==> config.mk <==
export PLATFORM = ihp-sg13g2
export DESIGN_NAME = oob_dev
export DESIGN_NICKNAME = d
export VERILOG_FILES = /design/src/rtl/oob_dev.sv
export SDC_FILE = /design/constraint.sdc
export NUM_CORES = 1
export LEC_CHECK = 0
export BUFFER_PORTS_ARGS = -buffer_cell sg13g2_buf_4
export CAP_MARGIN = 20
export CORE_ASPECT_RATIO = 0.9
export CORE_MARGIN = 20
export CORE_UTILIZATION = 23
export DETAILED_ROUTE_END_ITERATION = 6
export GPL_TIMING_DRIVEN = 0
export PLACE_DENSITY_LB_ADDON = 0.05
export SLEW_MARGIN = 10
export SYNTH_ARGS = -nofsm -noshare
export SYNTH_HDL_FRONTEND = slang
export SYNTH_SLANG_ARGS = --single-unit
==> constraint.sdc <==
create_clock -name clk -period 1.3 [get_ports clk]
set_input_delay 0.195 -clock clk [delete_from_list [all_inputs] [get_ports clk]]
set_output_delay 0.195 -clock clk [all_outputs]
set_load 0.1 [all_outputs]
==> src/rtl/oob_dev.sv <==
// oob_dev: device-side SATA out-of-band (OOB) link bring-up for a GTX transceiver.
// Handles COMINIT/COMWAKE signalling, ALIGNp/SYNCp exchange and per-state
// timeouts, then passes the upper-layer transmit stream through once the link is up.
// Receive-side detectors and data are registered once before use.
// Optional feature: define OOB_DEV_RETRY_EN to retry the sequence up to three
// times after a timeout before reporting oob_error.
module oob_dev #(
    parameter int DATA_BYTE_WIDTH = 4,
    parameter int TIMEOUT_CYCLES  = 131070
) (
    input  logic        clk,
    input  logic        rst_n,
    input  logic        dev_start,
    input  logic        rxcominitdet_in,
    input  logic        rxcomwakedet_in,
    input  logic        rxelecidle_in,
    output logic        txcominit,
    output logic        txcomwake,
    output logic        txelecidle,
    input  logic [31:0] txdata_in,
    input  logic [3:0]  txcharisk_in,
    output logic [31:0] txdata_out,
    output logic [3:0]  txcharisk_out,
    input  logic [31:0] rxdata_in,
    input  logic [3:0]  rxcharisk_in,
    output logic [31:0] rxdata_out,
    output logic [3:0]  rxcharisk_out,
    output logic        link_up,
    output logic        oob_error,
    output logic [2:0]  oob_state
);

    // Only a 4-byte GTX interface is supported; anything else is a build error.
    if (DATA_BYTE_WIDTH != 4) begin : g_bad_width
        $fatal(1, "oob_dev: DATA_BYTE_WIDTH must be 4");
    end

    // The timeout must fit the 20-bit state timer.
    if ((TIMEOUT_CYCLES < 1) || (TIMEOUT_CYCLES > 1048576)) begin : g_bad_timeout
        $fatal(1, "oob_dev: TIMEOUT_CYCLES out of range for 20-bit timer");
    end

    localparam logic [31:0] ALIGN_P      = 32'h7B4A4ABC;
    localparam logic [31:0] SYNC_P       = 32'hB5B5957C;
    localparam logic [3:0]  PRIM_K       = 4'h1;
    localparam logic [19:0] TIMEOUT_LAST = 20'(TIMEOUT_CYCLES - 1);

    typedef enum logic [2:0] {
        ST_IDLE         = 3'd0,
        ST_COMINIT      = 3'd1,
        ST_WAIT_COMWAKE = 3'd2,
        ST_COMWAKE      = 3'd3,
        ST_SEND_ALIGN   = 3'd4,
        ST_SEND_SYNC    = 3'd5,
        ST_LINKUP       = 3'd6,
        ST_ERROR        = 3'd7
    } state_t;

    // ALIGNp is recognised only with its K-character flag on byte 0 alone.
    function automatic logic is_align(input logic [31:0] d, input logic [3:0] k);
        return (d == ALIGN_P) && (k == PRIM_K);
    endfunction

    // A word counts toward SYNC detection when byte 0 is a K-character and it is not ALIGNp.
    function automatic logic is_sync_cand(input logic [31:0] d, input logic [3:0] k);
        return k[0] && !is_align(d, k);
    endfunction

    // Registered receive side
    logic        rxcominitdet_r;
    logic        rxcomwakedet_r;
    logic        rxelecidle_r;
    logic [31:0] rxdata_r;
    logic [3:0]  rxcharisk_r;

    // FSM state and its counters
    state_t      state_r;
    state_t      state_nxt_s;
    logic [19:0] timer_r;
    logic [19:0] timer_nxt_s;
    logic [1:0]  sync_cnt_r;
    logic [1:0]  sync_cnt_nxt_s;
    logic        timeout_s;
    logic        oob_error_nxt_s;
`ifdef OOB_DEV_RETRY_EN
    logic [1:0]  retry_r;
    logic [1:0]  retry_nxt_s;
`endif

    // Registered outputs
    logic        txcominit_r;
    logic        txcomwake_r;
    logic        txelecidle_r;
    logic        link_up_r;
    logic        oob_error_r;
    logic [31:0] txdata_r;
    logic [3:0]  txcharisk_r;

    // Electrical-idle detection is captured for the record but does not steer the sequence.
    logic        unused_s;
    assign unused_s = rxelecidle_r;

    // Capture all GTX receive inputs once before they are used anywhere.
    always_ff @(posedge clk or negedge rst_n) begin
        if (!rst_n) begin
            rxcominitdet_r <= 1'b0;
            rxcomwakedet_r <= 1'b0;
            rxelecidle_r   <= 1'b0;
            rxdata_r       <= 32'd0;
            rxcharisk_r    <= 4'd0;
        end else begin
            rxcominitdet_r <= rxcominitdet_in;
            rxcomwakedet_r <= rxcomwakedet_in;
            rxelecidle_r   <= rxelecidle_in;
            rxdata_r       <= rxdata_in;
            rxcharisk_r    <= rxcharisk_in;
        end
    end

    // Next-state, timer, SYNC-count and retry decisions; host COMINIT beats a timeout.
    always_comb begin
        state_nxt_s    = state_r;
        sync_cnt_nxt_s = 2'd0;
        timeout_s      = (timer_r == TIMEOUT_LAST);
        case (state_r)
            ST_IDLE: begin
                if (rxcominitdet_r || dev_start) begin
                    state_nxt_s = ST_COMINIT;
                end else begin
                    state_nxt_s = ST_IDLE;
                end
            end
            ST_COMINIT: begin
                state_nxt_s = ST_WAIT_COMWAKE;
            end
            ST_WAIT_COMWAKE: begin
                if (rxcominitdet_r) begin
                    state_nxt_s = ST_COMINIT;
                end else if (timeout_s) begin
                    state_nxt_s = ST_ERROR;
                end else if (rxcomwakedet_r) begin
                    state_nxt_s = ST_COMWAKE;
                end else begin
                    state_nxt_s = ST_WAIT_COMWAKE;
                end
            end
            ST_COMWAKE: begin
                if (rxcominitdet_r) begin
                    state_nxt_s = ST_COMINIT;
                end else begin
                    state_nxt_s = ST_SEND_ALIGN;
                end
            end
            ST_SEND_ALIGN: begin
                if (rxcominitdet_r) begin
                    state_nxt_s = ST_COMINIT;
                end else if (timeout_s) begin
                    state_nxt_s = ST_ERROR;
                end else if (is_align(rxdata_r, rxcharisk_r)) begin
                    state_nxt_s = ST_SEND_SYNC;
                end else begin
                    state_nxt_s = ST_SEND_ALIGN;
                end
            end
            ST_SEND_SYNC: begin
                if (rxcominitdet_r) begin
                    state_nxt_s = ST_COMINIT;
                end else if (timeout_s) begin
                    state_nxt_s = ST_ERROR;
                end else if (is_sync_cand(rxdata_r, rxcharisk_r)) begin
                    if (sync_cnt_r == 2'd2) begin
                        state_nxt_s = ST_LINKUP;
                    end else begin
                        state_nxt_s    = ST_SEND_SYNC;
                        sync_cnt_nxt_s = sync_cnt_r + 2'd1;
                    end
                end else begin
                    state_nxt_s = ST_SEND_SYNC;
                end
            end
            ST_LINKUP: begin
                if (rxcominitdet_r) begin
                    state_nxt_s = ST_COMINIT;
                end else begin
                    state_nxt_s = ST_LINKUP;
                end
            end
            ST_ERROR: begin
                if (rxcominitdet_r) begin
                    state_nxt_s = ST_COMINIT;
`ifdef OOB_DEV_RETRY_EN
                end else if (retry_r != 2'd3) begin
                    state_nxt_s = ST_COMINIT;
`endif
                end else begin
                    state_nxt_s = ST_IDLE;
                end
            end
            default: begin
                state_nxt_s = ST_IDLE;
            end
        endcase

        // Timer restarts on any state change and only runs in the waiting states.
        if (state_nxt_s != state_r) begin
            timer_nxt_s = 20'd0;
        end else if ((state_r == ST_WAIT_COMWAKE) || (state_r == ST_SEND_ALIGN) ||
                     (state_r == ST_SEND_SYNC)) begin
            timer_nxt_s = timer_r + 20'd1;
        end else begin
            timer_nxt_s = 20'd0;
        end

`ifdef OOB_DEV_RETRY_EN
        // Only the final timeout, after three retries, is reported.
        oob_error_nxt_s = (state_nxt_s == ST_ERROR) && (retry_r == 2'd3);
        if ((state_nxt_s == ST_IDLE) || (state_nxt_s == ST_LINKUP)) begin
            retry_nxt_s = 2'd0;
        end else if ((state_r == ST_ERROR) && (state_nxt_s == ST_COMINIT) && !rxcominitdet_r) begin
            retry_nxt_s = retry_r + 2'd1;
        end else begin
            retry_nxt_s = retry_r;
        end
`else
        oob_error_nxt_s = (state_nxt_s == ST_ERROR);
`endif
    end

    // OOB state machine registers.
    always_ff @(posedge clk or negedge rst_n) begin
        if (!rst_n) begin
            state_r    <= ST_IDLE;
            timer_r    <= 20'd0;
            sync_cnt_r <= 2'd0;
`ifdef OOB_DEV_RETRY_EN
            retry_r    <= 2'd0;
`endif
        end else begin
            state_r    <= state_nxt_s;
            timer_r    <= timer_nxt_s;
            sync_cnt_r <= sync_cnt_nxt_s;
`ifdef OOB_DEV_RETRY_EN
            retry_r    <= retry_nxt_s;
`endif
        end
    end

    // Outputs are decoded from the next state so they line up with the state register.
    always_ff @(posedge clk or negedge rst_n) begin
        if (!rst_n) begin
            txcominit_r  <= 1'b0;
            txcomwake_r  <= 1'b0;
            txelecidle_r <= 1'b1;
            link_up_r    <= 1'b0;
            oob_error_r  <= 1'b0;
            txdata_r     <= 32'd0;
            txcharisk_r  <= 4'd0;
        end else begin
            txcominit_r <= (state_nxt_s == ST_COMINIT);
            txcomwake_r <= (state_nxt_s == ST_COMWAKE);
            link_up_r   <= (state_nxt_s == ST_LINKUP);
            oob_error_r <= oob_error_nxt_s;
            case (state_nxt_s)
                ST_IDLE, ST_COMINIT, ST_WAIT_COMWAKE, ST_ERROR: begin
                    txelecidle_r <= 1'b1;
                    txdata_r     <= 32'd0;
                    txcharisk_r  <= 4'd0;
                end
                ST_COMWAKE: begin
                    txelecidle_r <= 1'b0;
                    txdata_r     <= 32'd0;
                    txcharisk_r  <= 4'd0;
                end
                ST_SEND_ALIGN: begin
                    txelecidle_r <= 1'b0;
                    txdata_r     <= ALIGN_P;
                    txcharisk_r  <= PRIM_K;
                end
                ST_SEND_SYNC: begin
                    txelecidle_r <= 1'b0;
                    txdata_r     <= SYNC_P;
                    txcharisk_r  <= PRIM_K;
                end
                ST_LINKUP: begin
                    txelecidle_r <= 1'b0;
                    txdata_r     <= txdata_in;
                    txcharisk_r  <= txcharisk_in;
                end
                default: begin
                    txelecidle_r <= 1'b1;
                    txdata_r     <= 32'd0;
                    txcharisk_r  <= 4'd0;
                end
            endcase
        end
    end

    assign txcominit     = txcominit_r;
    assign txcomwake     = txcomwake_r;
    assign txelecidle    = txelecidle_r;
    assign link_up       = link_up_r;
    assign oob_error     = oob_error_r;
    assign txdata_out    = txdata_r;
    assign txcharisk_out = txcharisk_r;
    assign rxdata_out    = rxdata_r;
    assign rxcharisk_out = rxcharisk_r;
    assign oob_state     = state_r;

endmodule

==> ihp-sg13g2_excerpts/config.mk <==
# From ihp-sg13g2/config.mk (excerpt)
# A value set with ?= is a default, which the design's own settings replace.
export DONT_USE_CELLS += \
sg13g2_lgcp_1 \
sg13g2_sighold \
sg13g2_slgcp_1 \
sg13g2_dfrbp_2
export CORE_MARGIN ?= 17.5
export PLACE_DENSITY ?= 0.65
export MIN_ROUTING_LAYER    ?= Metal2
export MAX_ROUTING_LAYER    ?= Metal5
==> ihp-sg13g2_excerpts/tech.lef <==
# From ihp-sg13g2/lef/sg13g2_tech.lef (excerpt)
LAYER Metal2
  TYPE ROUTING ;
  DIRECTION VERTICAL ;
  PITCH 0.48 ;
  WIDTH 0.20 ;
END Metal2
LAYER Metal3
  TYPE ROUTING ;
  DIRECTION HORIZONTAL ;
  PITCH 0.42 ;
  WIDTH 0.20 ;
END Metal3
LAYER Metal4
  TYPE ROUTING ;
  DIRECTION VERTICAL ;
  PITCH 0.48 ;
  WIDTH 0.20 ;
END Metal4
LAYER Metal5
  TYPE ROUTING ;
  DIRECTION HORIZONTAL ;
  PITCH 0.42 ;
  WIDTH 0.20 ;
END Metal5
# From ihp-sg13g2/lef/sg13g2_stdcell.lef (excerpt)
SITE CoreSite
  CLASS CORE ;
  SIZE 0.48 BY 3.78 ;
END CoreSite
==> ihp-sg13g2_excerpts/setRC.tcl <==
# From ihp-sg13g2/setRC.tcl (excerpt)
# Resistance in kohm and capacitance in pF, per um of wire. Final timing uses extracted values instead.
set_layer_rc -layer Metal2 -resistance 2.53519E-03 -capacitance 1.69121E-04
set_layer_rc -layer Metal3 -resistance 1.54329E-03 -capacitance 1.82832E-04
set_layer_rc -layer Metal4 -resistance 6.31424E-04 -capacitance 1.66454E-04
set_layer_rc -layer Metal5 -resistance 6.84051E-04 -capacitance 8.57431E-05
set_wire_rc -signal -resistance 2.07259E-03 -capacitance 1.73072E-04
set_wire_rc -clock -resistance 2.48603E-03 -capacitance 1.44812E-04
==> ihp-sg13g2_excerpts/cells.lib <==
/* Excerpt of the cell library that the flow read, with its values unchanged. It holds, for a
   selection of cell families, the type with the most total area after synthesis of the first run.
   Some cells of the worst setup path after layout of the first run are included. Some of that
   path's arcs have their delay table, in full. Everything else is left out. */
/* ihp-sg13g2/lib/sg13g2_stdcell_typ_1p20V_25C.lib */
library (sg13g2_stdcell_typ_1p20V_25C) {
  delay_model : table_lookup;
  capacitive_load_unit (1,pf);
  leakage_power_unit : "1pW";
  time_unit : "1ns";
  voltage_unit : "1V";
  nom_temperature : 25;
  nom_voltage : 1.2;
  operating_conditions (sg13g2_stdcell_typ_1p20V_25C) {
    process : 1;
    temperature : 25;
    voltage : 1.2;
  }
  lu_table_template (TIMING_DELAY_7x7ds1) {
    variable_1 : input_net_transition;
    variable_2 : total_output_net_capacitance;
  }
  cell (sg13g2_a21o_1) {
    area : 12.7008;
    cell_leakage_power : 158.296;
    pin (X) {
      direction : "output";
      function : "((A1*A2)+B1)";
      max_capacitance : 0.3;
    }
    pin (A1) {
      direction : "input";
      capacitance : 0.00271758;
    }
    pin (A2) {
      direction : "input";
      capacitance : 0.00280734;
    }
    pin (B1) {
      direction : "input";
      capacitance : 0.00263163;
    }
  }
  cell (sg13g2_buf_8) {
    area : 23.5872;
    pin (X) {
      direction : "output";
      function : "A";
      max_capacitance : 2.4;
      timing () {
        related_pin : "A";
        timing_sense : positive_unate;
        timing_type : combinational;
        cell_fall (TIMING_DELAY_7x7ds1) {
          index_1 ("0.0186, 0.0966, 0.174, 0.3294, 0.6408, 1.263, 2.5074");
          index_2 ("0.001, 0.1872, 0.312, 0.5184, 0.864, 1.44, 2.4");
          values ( \
            "0.0630408, 0.128584, 0.164302, 0.222447, 0.319423, 0.480942, 0.749679", \
            "0.100198, 0.166951, 0.202729, 0.260967, 0.357986, 0.519298, 0.787991", \
            "0.124937, 0.193854, 0.229647, 0.287936, 0.384826, 0.546217, 0.814808", \
            "0.160674, 0.234479, 0.270332, 0.328381, 0.425315, 0.58644, 0.855168", \
            "0.209615, 0.292884, 0.329405, 0.386781, 0.483137, 0.643491, 0.912004", \
            "0.270826, 0.368124, 0.405768, 0.465241, 0.5607, 0.720198, 0.98756", \
            "0.347584, 0.465706, 0.509064, 0.569767, 0.666411, 0.82741, 1.09411" \
          );
        }
      }
    }
    pin (A) {
      direction : "input";
      capacitance : 0.00856578;
    }
  }
  cell (sg13g2_dfrbpq_1) {
    area : 48.9888;
    cell_leakage_power : 510.516;
    pin (Q) {
      direction : "output";
      function : "IQ";
      max_capacitance : 0.3;
    }
    pin (CLK) {
      direction : "input";
      capacitance : 0.00276968;
    }
    pin (D) {
      direction : "input";
      capacitance : 0.00141962;
    }
    pin (RESET_B) {
      direction : "input";
      capacitance : 0.00508666;
    }
    ff (IQ,IQN) {
      clear : "RESET_B'";
      clocked_on : "CLK";
      next_state : "D";
    }
  }
  cell (sg13g2_nor2_1) {
    area : 7.2576;
    cell_leakage_power : 82.9235;
    pin (Y) {
      direction : "output";
      function : "!(A+B)";
      max_capacitance : 0.3;
    }
    pin (A) {
      direction : "input";
      capacitance : 0.00304068;
    }
    pin (B) {
      direction : "input";
      capacitance : 0.00291906;
    }
  }
  cell (sg13g2_nor4_2) {
    area : 21.7728;
    pin (Y) {
      direction : "output";
      function : "!(A+B+C+D)";
      max_capacitance : 0.6;
      timing () {
        related_pin : "C";
        timing_sense : negative_unate;
        timing_type : combinational;
        cell_rise (TIMING_DELAY_7x7ds1) {
          index_1 ("0.0186, 0.0966, 0.174, 0.3294, 0.6408, 1.263, 2.5074");
          index_2 ("0.001, 0.0468, 0.078, 0.1296, 0.216, 0.36, 0.6");
          values ( \
            "0.0914896, 0.366506, 0.550948, 0.855455, 1.36546, 2.2153, 3.6316", \
            "0.115165, 0.392629, 0.577629, 0.883228, 1.39341, 2.24354, 3.6603", \
            "0.13108, 0.416917, 0.602156, 0.908036, 1.41844, 2.26848, 3.6865", \
            "0.153907, 0.466131, 0.653109, 0.959166, 1.47017, 2.32141, 3.73868", \
            "0.184139, 0.555214, 0.753106, 1.06475, 1.57717, 2.42881, 3.84633", \
            "0.230443, 0.693614, 0.92144, 1.25852, 1.78741, 2.64101, 4.05772", \
            "0.308915, 0.898428, 1.17894, 1.57503, 2.16212, 3.05847, 4.48963" \
          );
        }
      }
    }
    pin (A) {
      direction : "input";
      capacitance : 0.00575888;
    }
    pin (B) {
      direction : "input";
      capacitance : 0.00571716;
    }
    pin (C) {
      direction : "input";
      capacitance : 0.00567206;
    }
    pin (D) {
      direction : "input";
      capacitance : 0.00553397;
    }
  }
}
---- After elaboration in Yosys (flattened, before gate mapping) ----
Cells that the tools add are included.
operators by class
  $add $sub $neg .......................... 2
  equal/unequal tests ..................... 19
  muxes and demuxes ....................... 25
  reduce and logical (&&, ||, !) cells .... 12
operators with widths
  kind                                              number
  one-hot mux 32 bit (4 select lines)               1
  two-way mux 20 bit                                2
  == test 32 x 31 -> 1 bit (second input constant)  1
  == test 3 bit (second input constant)             8
  two-way mux 3 bit                                 8
  one-hot mux 3 bit (8 select lines)                1
  adder 20 x 1 -> 20 bit (second input constant)    1
  == test 20 x 17 -> 1 bit (second input constant)  1
  two-way mux 2 bit                                 7
  == test 3 x 2 -> 1 bit (second input constant)    4
  one-hot mux 4 bit (3 select lines)                1
  OR reduction 4 bit                                2
  == test 3 x 1 -> 1 bit (second input constant)    2
  logical NOT 3 bit                                 2
  OR reduction 5 bit                                1
  == test 4 x 1 -> 1 bit (second input constant)    1
  two-way mux 1 bit                                 4
  logical OR 1 bit                                  3
  inequality test 3 bit                             1
  adder 2 x 1 -> 2 bit (second input constant)      1
  == test 2 bit (second input constant)             1
  logical AND 1 bit                                 2
  one-hot mux 1 bit (2 select lines)                1
  OR reduction 2 bit                                1
  logical NOT 1 bit                                 1
word-level totals
  register bits ........................... 104
  input port bits ......................... 78
  output and inout bits ................... 80
  logic and storage cells ................. 72

---- Logic depth before layout (Yosys ltp) ----
Gate-level depths: netlist of the first run.
  word-level depth ........................ 11
  gate-level depth with buffers ........... 11
  gate-level depth less buffers ........... 7

---- Worst setup path before layout of the first run ----
No wires, ideal clock.
  kind .................................... flip-flop to flip-flop
  start ................................... reg rxdata_r[24], in the netlist rxdata_out[24]
  end ..................................... reg txdata_r[6], in the netlist txdata_out[6]
  library setup time ...................... 119 ps
  arrival ................................. 1651 ps
  required time ........................... 1181 ps
  path slack .............................. -470 ps
  stages on the path, launching flop included .. 12
  buffers on the path ..................... 4
  clock period less this slack ............ 1770 ps
  path through ............................ dfrbpq_1 > nand4_1 > nor4_2 > nand4_1 > buf_4 > nand4_1 > a221oi_1 > buf_4 > and2_1 > buf_8 > buf_16 > a21o_1
between the ends
  longest elaborated chain between the ends .. 11
  elaborated cells on any way between the ends .. 21
  those cells by class .................... eq/ne (8); mux (8); reduce/logical (5)
ends and longest elaborated chain
  item                                   RTL line  source
  start: declaration                     73        logic [31:0] rxdata_r;
  start signal: assignment               115       rxdata_r <= rxdata_in;
  == test 32 x 31 -> 1 bit *             61        return (d == ALIGN_P) && (k == PRIM_K);
  logical AND 1 bit *                    61
  logical NOT 1 bit                      66        return k[0] && !is_align(d, k);
  logical AND 1 bit                      66
  two-way mux 3 bit                      170       end else if (is_sync_cand(rxdata_r, rxcharisk_r)) begin
  two-way mux 3 bit                      168       end else if (timeout_s) begin
  two-way mux 3 bit                      166       if (rxcominitdet_r) begin
  one-hot mux 3 bit (8 select lines) *   125       case (state_r)
  == test 3 bit (tied with other cells)  263       case (state_nxt_s)
  OR reduction 5 bit (no line)           --
  one-hot mux 32 bit (4 select lines) *  263
  end signal: assignment                 286       txdata_r <= txdata_in;
  end: declaration                       96        logic [31:0] txdata_r;
Mark *: on every way between the ends. The rest lies on a longest branch, timed or not.

---- Worst setup path in the final report of the first run ----
  start ................................... reg rxdata_r[18], in the netlist rxdata_out[18]
  end ..................................... reg txdata_r[10], in the netlist txdata_out[10]
Same word-level chain as after synthesis.

---- The excerpt's cells in the synthesized netlist of the first run ----
instances and area
  cell type                      number  area of all instances (µm²)
  dfrbpq_1                       104     5094.8
  nor2_1                         35      254.0
  a21o_1                         18      228.6
  buf_8                          1       23.6
  nor4_2                         1       21.8
  types not in the excerpt (27)  155     1616.6
  total                          314     7239.5

---- Worst setup path after layout of the first run, arc by arc ----
Loads are pin plus wire capacitance. Wire resistance can move a delay away from a plain table lookup.
launch
  kind .................................... flip-flop to flip-flop
  launch clock arrival .................... 0.3016 ns
arc by arc
  cell type  arc       transitions   wire delay to the input (ns)  slew at the input (ns)  fanout  load (pF)  cell delay (ns)
  dfrbpq_2   CLK to Q  rise to fall  0.0000                        0.0287                  2       0.0093     0.1829
  or4_1      B to X    fall to fall  0.0001                        0.0282                  1       0.0087     0.2144
  nor4_2     C to Y    fall to rise  0.0001                        0.0583                  1       0.0083     0.1476
  nand4_1    D to Y    rise to fall  0.0002                        0.1376                  1       0.0145     0.2293
  buf_4      A to X    fall to fall  0.0004                        0.1942                  6       0.0272     0.1481
  nand4_1    A to Y    fall to rise  0.0005                        0.0405                  1       0.0058     0.0489
  a221oi_1   A1 to Y   rise to fall  0.0000                        0.0623                  1       0.0070     0.0992
  buf_4      A to X    fall to fall  0.0001                        0.1013                  4       0.0148     0.1110
  and2_1     A to X    fall to fall  0.0002                        0.0286                  1       0.0098     0.0828
  buf_8      A to X    fall to fall  0.0001                        0.0407                  4       0.0527     0.0913
  buf_16     A to X    fall to fall  0.0008                        0.0346                  3       0.0276     0.0754
  buf_16     A to X    fall to fall  0.0006                        0.0216                  8       0.0371     0.0709
  a21o_1     A1 to X   fall to fall  0.0003                        0.0227                  1       0.0032     0.0999
at the end point
  arrival ................................. 1.9068 ns
  required time ........................... 1.4809 ns
  path slack .............................. -0.4258 ns

==> results by group, run 1 <==
Run status
  – Run status: complete, but fails checks
  – Failing checks: fanout limit, setup timing

Routing
  – Metal2 WL: between 9000 and 10000 µm
  – WL per Instance: just over 30 µm
  – DR vias: ~3.1k
  – # DRC: 0
  – Drt pass-1 iters: 4
  – 1st-iter DRT viols: about 90
  – Metal3 wire len: 9116 µm
  – Routed wire length on Metal4: approximately 12 µm
  – Vias per cell: 5.237
  – Final ANT Viol Nets: 0
  – Routed WL: 18400 µm

Power
  – Power Density: 915.5 mW/mm²
  – Seq pwr share: 0.445
  – P_int: 8070 µW
  – Clock power share: 0.259
  – Comb pwr share: 0.296
  – Leakage: about 1.3 µW
  – PnR Total Power: 11130 µW
  – Worst IR Drop VDD: 9.650 mV
  – Switching fraction of total power: 0.2748
  – Sw power: 3059 µW

Critical path
  – Critical Path Sink Type: flip-flop
  – Worst R2R Path Depth: 12
  – FF-to-FF Start: rxdata_out[18]
  – CP delay by family, top: simple AND/OR/NAND/NOR gates
  – Slowest CP cell: nand4_1
  – Crit path buf inv count: 5
  – CP arrival: 1.91 ns
  – Setup crit end: txdata_out[10]
  – Worst path max stage delay: 0.23 ns
  – WP data required: about 1.5 ns
  – CP Launch Type: flip-flop
  – Largest fanout on the critical path: 8
  – Flop2flop setup slack: -0.43 ns
  – Crit path from: rxdata_out[18]
  – Crit Reg-Reg Endpoint: txdata_out[10]
  – Cell Chain, Critical Path: or4_1 > nor4_2 > nand4_1 > buf_4 > nand4_1 > a221oi_1 > buf_4 > and2_1 > buf_8 > buf_16 > buf_16 > a21o_1
  – Crit. path cell count: 12
  – Critical path class: reg -> reg

STA
  – Hold Fails Final Rpt: 0
  – Tmin final: 1.726 ns
  – Worst Clk Skew: 0.01316 ns
  – Normalized max-slew margin: 0.9009
  – Ratio of final minimum period to clock period: 1.328
  – Fmax: 579.4 MHz
  – Max-fanout violation count: 1
  – Final worst slack: -0.4258 ns
  – Setup violators final: 63
  – Max-slew violation count: 0
  – Measured slew at the worst slew-check pin: roughly 0.25 ns
  – RSZ-0062 raised after global routing: yes

Floorplanning
  – Initial Util: 0.2385
  – Well-Tap Cells: 0
  – Die Span X: 227.0 µm
  – DIE HEIGHT: about 210 µm
  – Core Footprint: 0.03035 mm²
  – Core Rows: 43
  – Num ports: 158
  – Die area: 0.04729 mm²

Layout
  – Antenna cells: 0
  – Area Overhead vs Synth: 67.94%
  – Final instance area: 0.01216 mm²
  – Layout cell share with drive strength beyond 1: 0.4933
  – Fin nets: 660
  – Commonest cells after routing, fill and taps aside: 159 x buf_4, 65 x dfrbpq_1, 42 x dlygate4sd3_1
  – Most common cell after layout, fill and taps aside: buf_4
  – Layout Cells excl Fill: 594

Global routing
  – Vias in the first global route: ~3.5k
  – Largest net degree at the start of global routing: 17
  – Initial antenna violation count: 0
  – Total GRT Usage: 0.05213
  – First-pass GRT wire length: 26550 µm
  – Remaining global-route overflow: 0

Logic synthesis
  – Flops & latches, synth: between 100 and 150
  – Top cell type's share of synthesized area: 0.7038
  – Largest area contributor in the netlist: dfrbpq_1
  – Yosys cell types: 32
  – Synth Cell Area: 0.007239 mm²
  – Sequential share of the synthesized area: 0.7038
  – Syn Nets: 392
  – Top FF cell, synth: dfrbpq_1
  – Synth Warn #: 1
  – Top cells by area, synth: dfrbpq_1 70%, nor2_1 3.5%, a21o_1 3.2%
  – Synth Area per Inst: around 23 µm²
  – Synthesized instance count: 314

Clock network
  – CTS max path bufs: 2
  – CTS tree: done
  – H-tree Lvls: 4
  – Clock transition at the registers of the reported paths: approximately 0.03 ns
  – Root buf cell: buf_8
  – CTS sink cnt: 104
  – CTS Buf Count: 17
  – Worst-Skew Late Latency: 0.30 ns

Run
  – Maxcap violations: 0

Placed design
  – Placed Cells incl. Taps: 497
  – Port Buffers: 156
  – Final Wtd Congestion: approximately 0.57
  – Post-place instance area: 0.009925 mm²
  – HPWL after DPL: 14240 µm

Hold path
  – Hold crit path type: in -> reg
## layer usage
metal / part of all wire / track usage / up-vias
Metal4: 0.00065 / 0 / 0
Metal1: - / - / 1698
Metal3: 0.50 / 0.09320 / 6
Metal5: 0 / 0 / -
Metal2: 0.50 / 0.1179 / 1407
## registers in the layout (all words and copies together) (netlist names)
register	flops
rxcomwakedet_r	1
rxdata_out	32
txcharisk_out	4
txelecidle	1
oob_state	3
link_up	1
txcomwake	1
sync_cnt_r	2
rxcharisk_out	4
oob_error	1
rxcominitdet_r	1
timer_r	20
txcominit	1
txdata_out	32
## stage by stage
stage | worst slack, ns | utilization | hold slack (ns) | setup TNS [ns]
floorplan | -0.2377 | - | 0.2271 | -8.412
global placement | -0.4906 | 0.3206 | 0.2422 | -19.66
global route | -0.5858 | 0.4006 | 0.00003980 | -30.92
finish | -0.4258 | 0.4006 | 0.04685 | -20.59
CTS | -0.4628 | 0.3947 | 0.01889 | -23.26
detailed placement | -0.6778 | 0.3270 | 0.2473 | -28.22
## synthesized netlist by cell type (4+ instances only)
library cell / number
a21o_1: 18
a21oi_1: 16
and2_1: 9
buf_1: 5
dfrbpq_1: 104
inv_1: 9
nand2_1: 26
nand2b_1: 9
nand3_1: 7
nand4_1: 9
nor2_1: 35
nor2b_1: 5
nor3_1: 6
nor4_1: 6
o21ai_1: 4
xnor2_1: 10
xor2_1: 9
## power groups by stage
stage                     Sequential, µW  Combinational (µW)  Clock [µW]
final                               4950                3300        2880
after detailed placement            4990                2670           0
after global placement              5000                2600           0
after CTS                           4950                3220        2960
after floorplan                     6130                 639           0
after global routing                4980                3460        3090
## worst reg2reg max path: cells and delay by family, from the launching register on
family,cells,stage delay [ns]
AND/OR/NAND/NOR,5,0.72
AO/OA/AOI/OAI,2,0.20
buffers and inverters,5,0.50
flip-flops,1,0.18
## worst min-delay path by stage
stage | start | end | slack, ns | cells past startpoint
finish | txdata_in[0] | txdata_out[0] | 0.05 | 2
floorplan | rxcharisk_in[0] | rxcharisk_out[0] | 0.23 | 0
CTS | txdata_in[1] | txdata_out[1] | 0.02 | 2
global route | txdata_in[13] | txdata_out[13] | 0.00004 | 2
detailed placement | sync_cnt_r[0] | sync_cnt_r[0] | 0.25 | 1
global placement | sync_cnt_r[0] | sync_cnt_r[0] | 0.24 | 1
## kinds of logic (layout without fill, tap and decap cells)
logic type	count (synthesis)	after routing	share of synthesized area
simple gates	126	126	0.1554
flops	104	104	0.7038
compound gates	43	43	0.06667
buf+inv	22	302	0.03609
xor+xnor	19	19	0.03810
## cell type report
class	instances	area, µm²
buffer	13	308.4
clock buffer	23	792.9
clock inverter	8	43.55
fill	1815	18190
inverter	9	54.43
multi-input combinational	188	2081
sequential	104	5166
timing repair buffer	249	3712
## repair_timing
action | 4_1_cts | 5_1_grt
pin swaps | 12 | 9
resized for setup | 56 | 14
hold endpoints to repair | 38 | 4
hold buffers | 38 | 4
setup endpoints to repair | 63 | 64
setup buffers | 22 | 4
No activity file was read; power rests on OpenSTA's default activity.
==> inputs of run 2 (changes only) <==
CORE_UTILIZATION = 45   (was 23)
==> run 2 against run 1 <==
  * Worst setup slack better by 0.14 ns
  * Maximum frequency grew 8.7%
  * Clock skew is 0.0076 ns lower
  * Die area down 41%
  * Hold slack worse by 0.018 ns
  * Critical endpoint is now txdata_out[20]
  * Non-clock buffer count up 4
  * The flow still finishes with violations (fanout limit, setup timing)
==> results by group, run 2 (synthesis gave the netlist of run 1 again) <==
Run status
  – Run status: complete, but fails checks
  – Failing checks: fanout limit, setup timing

Layout
  – Share of the core filled with cells: 0.7541
  – Area Overhead vs Synth: 62.88%
  – Most common cell after layout, fill and taps aside: buf_4
  – Layout cell share with drive strength beyond 1: 0.4950
  – Final instance area: 0.01179 mm²
  – Fin nets: roughly 660
  – Commonest cells after routing, fill and taps aside: 161 x buf_4, 64 x dfrbpq_1, 44 x dlygate4sd3_1
  – Antenna cells: 0

Floorplanning
  – Die Span X: 173.7 µm
  – Num ports: about 160
  – Well-Tap Cells: 0
  – Core Footprint: 0.01564 mm²
  – DIE HEIGHT: 160.3 µm
  – Initial Util: 0.4630
  – Die area: about 0.028 mm²
  – Core Rows: 31

Critical path
  – Critical path class: reg -> reg
  – Slowest CP cell: or4_1
  – Critical Path Sink Type: flip-flop
  – Worst path max stage delay: roughly 0.21 ns
  – CP Launch Type: flip-flop
  – CP arrival: around 1.8 ns
  – Largest fanout on the critical path: 8
  – Cell Chain, Critical Path: or4_1 > nor4_2 > nand4_1 > buf_4 > nand4_1 > a221oi_1 > buf_4 > and2_1 > buf_8 > buf_16 > buf_16 > a21o_1
  – WP data required: 1.52 ns

Routing
  – Metal3 wire len: 8148 µm
  – Routed WL: approximately 18000 µm
  – WL per Instance: 29.91 µm
  – Final ANT Viol Nets: 0
  – # DRC: 0
  – Drt pass-1 iters: 4
  – Metal2 WL: about 9500 µm
  – Routed wire length on Metal4: 196 µm
  – Vias per cell: ~5.4
  – DR vias: 3224
  – 1st-iter DRT viols: 108

Clock network
  – Clock transition at the registers of the reported paths: 0.04 ns
  – CTS tree: done
  – H-tree Lvls: 4
  – CTS sink cnt: ~100
  – CTS Buf Count: 17
  – Root buf cell: buf_4
  – Worst-Skew Late Latency: between 0.3 and 0.4 ns
  – CTS max path bufs: 2

Placed design
  – HPWL after DPL: 12630 µm
  – Post-place instance area: ~0.0099 mm²
  – Port Buffers: approximately 160
  – Setup slack after placement: -0.4735 ns
  – Final Wtd Congestion: ~0.63

STA
  – Fmax: about 630 MHz
  – Min Hold Slack: roughly 0.029 ns
  – Tmin final: ~1.6 ns
  – Ratio of final minimum period to clock period: 1.221
  – Worst Clk Skew: 0.005535 ns
  – RSZ-0062 raised after global routing: yes
  – Final worst slack: -0.2878 ns
  – Max-fanout violation count: 1
  – Measured slew at the worst slew-check pin: 0.2419 ns
  – Normalized max-slew margin: 0.9035
  – Setup violators final: between 60 and 70
  – Max-slew violation count: 0
  – Hold Fails Final Rpt: 0

Power
  – Worst IR Drop VDD: 10.91 mV
  – Leakage: 0.3701 µW
  – Power Density: ~840 mW/mm²

Run
  – Maxcap violations: 0

Hold path
  – Hold crit path type: in -> reg

Global routing
  – Largest net degree at the start of global routing: 17
  – First-pass GRT wire length: 27340 µm
  – Vias in the first global route: 3560
  – Total GRT Usage: 0.08959
  – Initial antenna violation count: 0
  – Remaining global-route overflow: 0
run 2: changes by cell type in the layout (fill, tap and decap cells not counted), moves of 2 or more:
cell / previous run / this run
dlygate4sd3_1: 42 / 44
inv_2: 0 / 2
buf_2: 7 / 10
buf_8: 15 / 28
buf_16: 25 / 8
buf_4: 159 / 161
run 2: path summary, 6_finish.rpt:
check                               startpoint          endpoint  slack, ns  cells after the start
max in group asynchronous                rst_n        timer_r[2]       0.49                      4
worst min register to register   sync_cnt_r[0]     sync_cnt_r[0]       0.25                      1
min in group asynchronous                rst_n  txcharisk_out[3]       0.20                      2
worst max register to register  rxdata_out[10]    txdata_out[20]      -0.29                     12
worst min-delay path             txdata_in[28]    txdata_out[28]       0.03                      3
worst max-delay path            rxdata_out[10]    txdata_out[20]      -0.29                     12
run 2: timing repair:
item                                    CTS  global route
hold endpoints to repair                 44             0
resized for setup                        55            14
hold buffers                             44             0
pin swaps                                14             6
endpoints found under the setup margin   62            63
setup buffers                            21             6
run 2: where the power goes:
group | internal (µW) | total, µW | switching, µW
Combinational | 1250 | 3220 | 1970
Sequential | 4830 | 4950 | 122
Clock | 999 | 1780 | 785
Total | 7080 | 9960 | 2870
run 2: layout make-up:
class	count	area, µm²
clock buffer	23	435.5
inverter	9	52.62
fill	596	3845
clock inverter	8	43.55
sequential	104	5167
buffer	12	264.9
timing repair buffer	254	3745
multi-input combinational	188	2083
run 2: stage by stage:
stage	TNS, ns	instances	power [µW]
floorplan	-8.412	314	6769
global route	-21.37	598	10270
finish	-15.14	598	9958
CTS	-15.70	592	9907
detailed placement	-19.60	497	7609
global placement	-11.72	470	7533
run 2: worst max-delay path, delay by kind of cell (launching register included):
family          cells  cell delay, ns
buf+inv             5            0.47
simple gates        5            0.61
flops               1            0.19
compound gates      2            0.20
run 2: metal layers:
layer   global-route usage  vias to the layer above  share of wire
Metal5                   0                        -              0
Metal3              0.1463                       33           0.46
Metal2              0.2202                     1491           0.53
Metal4           0.0003270                        0          0.011
Metal1                   -                     1700              -
==> inputs of run 3 (changes only) <==
CORE_ASPECT_RATIO = 1.2   (was 0.9)
==> run 3 against run 2 <==
  * The flow still finishes with violations (fanout limit, setup timing)
  * Clock power about the same
  * Critical endpoint is now txdata_out[12]
  * Final cell count increased by 3.7%
  * Power increased by 2.1%
==> results by group, run 3 (synthesis gave the netlist of run 1 again) <==
Run status
  – Run status: complete, but fails checks
  – Failing checks: fanout limit, setup timing

Clock network
  – Root buf cell: buf_4
  – CTS sink cnt: 104
  – CTS Buf Count: 17
  – CTS tree: done
  – CTS max path bufs: 2
  – Clock transition at the registers of the reported paths: ~0.040 ns
  – Worst-Skew Late Latency: 0.34 ns
  – H-tree Lvls: 4

Floorplanning
  – Initial Util: 0.4618
  – Die area: ~0.028 mm²
  – Core Rows: 36
  – Die Span X: about 160 µm
  – Num ports: roughly 160
  – DIE HEIGHT: 178.9 µm
  – Core Footprint: 0.01568 mm²
  – Well-Tap Cells: 0

Global routing
  – First-pass GRT wire length: 25180 µm
  – Remaining global-route overflow: 0
  – Total GRT Usage: 0.08397
  – Initial antenna violation count: 0
  – Vias in the first global route: 3356
  – Largest net degree at the start of global routing: 17

STA
  – Tmin final: 1.578 ns
  – Max-slew violation count: 0
  – Normalized max-slew margin: 0.9093
  – Setup violators final: 63
  – RSZ-0062 raised after global routing: yes
  – Fmax: approximately 630 MHz
  – Worst Clk Skew: 0.005477 ns
  – Max-fanout violation count: 1
  – Measured slew at the worst slew-check pin: 0.2273 ns
  – Hold Fails Final Rpt: 0
  – Ratio of final minimum period to clock period: 1.214
  – Final worst slack: -0.2785 ns
  – Setup_tns: -11.72 ns

Placed design
  – Port Buffers: 156
  – Setup slack after placement: -0.5137 ns
  – Final Wtd Congestion: 0.5626
  – HPWL after DPL: 12440 µm

Layout
  – Area Overhead vs Synth: 67.42%
  – Fin nets: 685
  – Antenna cells: 0
  – Most common cell after layout, fill and taps aside: buf_4
  – Fill count: 565
  – Layout cell share with drive strength beyond 1: 0.5081
  – Commonest cells after routing, fill and taps aside: 159 x buf_4, 57 x buf_1, 53 x dfrbpq_1

Power
  – Leakage: 0.3619 µW
  – PnR Total Power: 10170 µW
  – Worst IR Drop VDD: 12.43 mV
  – Power Density: about 840 mW/mm²

Critical path
  – WP data required: 1.53 ns
  – Cell Chain, Critical Path: nand2b_1 > nor4_2 > nand4_1 > buf_4 > a221oi_1 > o21ai_1 > nor2_2 > buf_8 > buf_2 > a21o_1
  – Largest fanout on the critical path: 7
  – Slowest CP cell: nor4_2
  – Flop2flop setup slack: -0.28 ns
  – Critical path class: reg -> reg
  – CP arrival: 1.80 ns
  – Worst path max stage delay: between 0.2 and 0.25 ns
  – CP Launch Type: flip-flop
  – Crit path from: rxdata_out[6]
  – FF-to-FF Start: rxdata_out[6]
  – Critical Path Sink Type: flip-flop

Routing
  – Final ANT Viol Nets: 0
  – Metal2 WL: 9952 µm
  – Drt pass-1 iters: 4
  – Vias per cell: between 5 and 6
  – WL per Instance: 28.53 µm
  – # DRC: 0
  – Metal3 wire len: 7338 µm
  – DR vias: 3266
  – 1st-iter DRT viols: 117
  – Routed wire length on Metal4: between 300 and 400 µm
  – Routed WL: 17690 µm

Hold path
  – Hold crit path type: in -> reg
  – Hold wc startpoint: txdata_in[11]

Run
  – Maxcap violations: 0
==> run 3: cell count changes in the layout (fill, tap and decap cells not counted), moves of 2 or more <==
cell / change
buf_1: +19
dfrbpq_1: -11
dfrbpq_2: +11
dlygate4sd3_1: +3
buf_16: +2
buf_4: -2
nand2_1: -2
nand2_2: +2
nor3_1: -2
nor3_2: +2
nor4_1: -2
nor4_2: +2
==> run 3: cell type report <==
cell class / instances / area (µm²) / area share
Sequential cell: 104 / 5187 / 0.4280
Timing Repair Buffer: 277 / 4003 / 0.3302
Multi-Input combinational cell: 188 / 2132 / 0.1759
Clock buffer: 24 / 442.7 / 0.03653
Buffer: 10 / 248.6 / 0.02051
Inverter: 9 / 63.50 / 0.005240
Clock inverter: 8 / 43.55 / 0.003593
==> run 3: path summary, 6_finish.rpt <==
kind,end,cells past startpoint
min in group asynchronous,rxdata_out[8],3
min reg2reg,sync_cnt_r[0],1
min,txdata_out[11],3
max,txdata_out[12],10
max reg2reg,txdata_out[12],10
max in group asynchronous,rxdata_out[26],5
==> run 3: critical path, delay by kind of cell (launching register included) <==
kind | cells | cell delay (ns)
buffers and inverters | 3 | 0.30
and+or+nand+nor | 4 | 0.59
DFF | 1 | 0.18
AOI/OAI and AO/OA | 3 | 0.39
==> run 3: power by group <==
| part | internal (µW) | switching (µW) |
|---|---|---|
| Clock | 1010 | 776 |
| Sequential | 4830 | 124 |
| Combinational | 1420 | 2010 |
==> run 3: through the flow <==
stage	utilization	std cells	hold slack [ns]	area [µm²]
2_1_floorplan	-	314	0.2271	7464
3_3_place_gp	0.6206	470	0.2425	9729
3_5_place_dp	0.6340	499	0.2439	9939
4_1_cts	0.7537	602	0.002488	11820
5_1_grt	0.7731	620	0.0004190	12120
6_report	0.7731	620	0.02679	12120
==> run 3: routing by layer <==
layer / vias up / track usage / share of wire
Metal1: 1745 / - / -
Metal2: 1468 / 0.2254 / 0.56
Metal3: 53 / 0.1233 / 0.41
Metal4: 0 / 0 / 0.022
Metal5: - / 0 / 0
==> run 3: timing repair <==
action / in CTS / in global routing
pin swaps: 18 / 15
hold endpoints to repair: 44 / 3
endpoints found under the setup margin: 62 / 64
setup buffers: 29 / 19
hold buffers: 44 / 3
gates resized for setup: 63 / 39
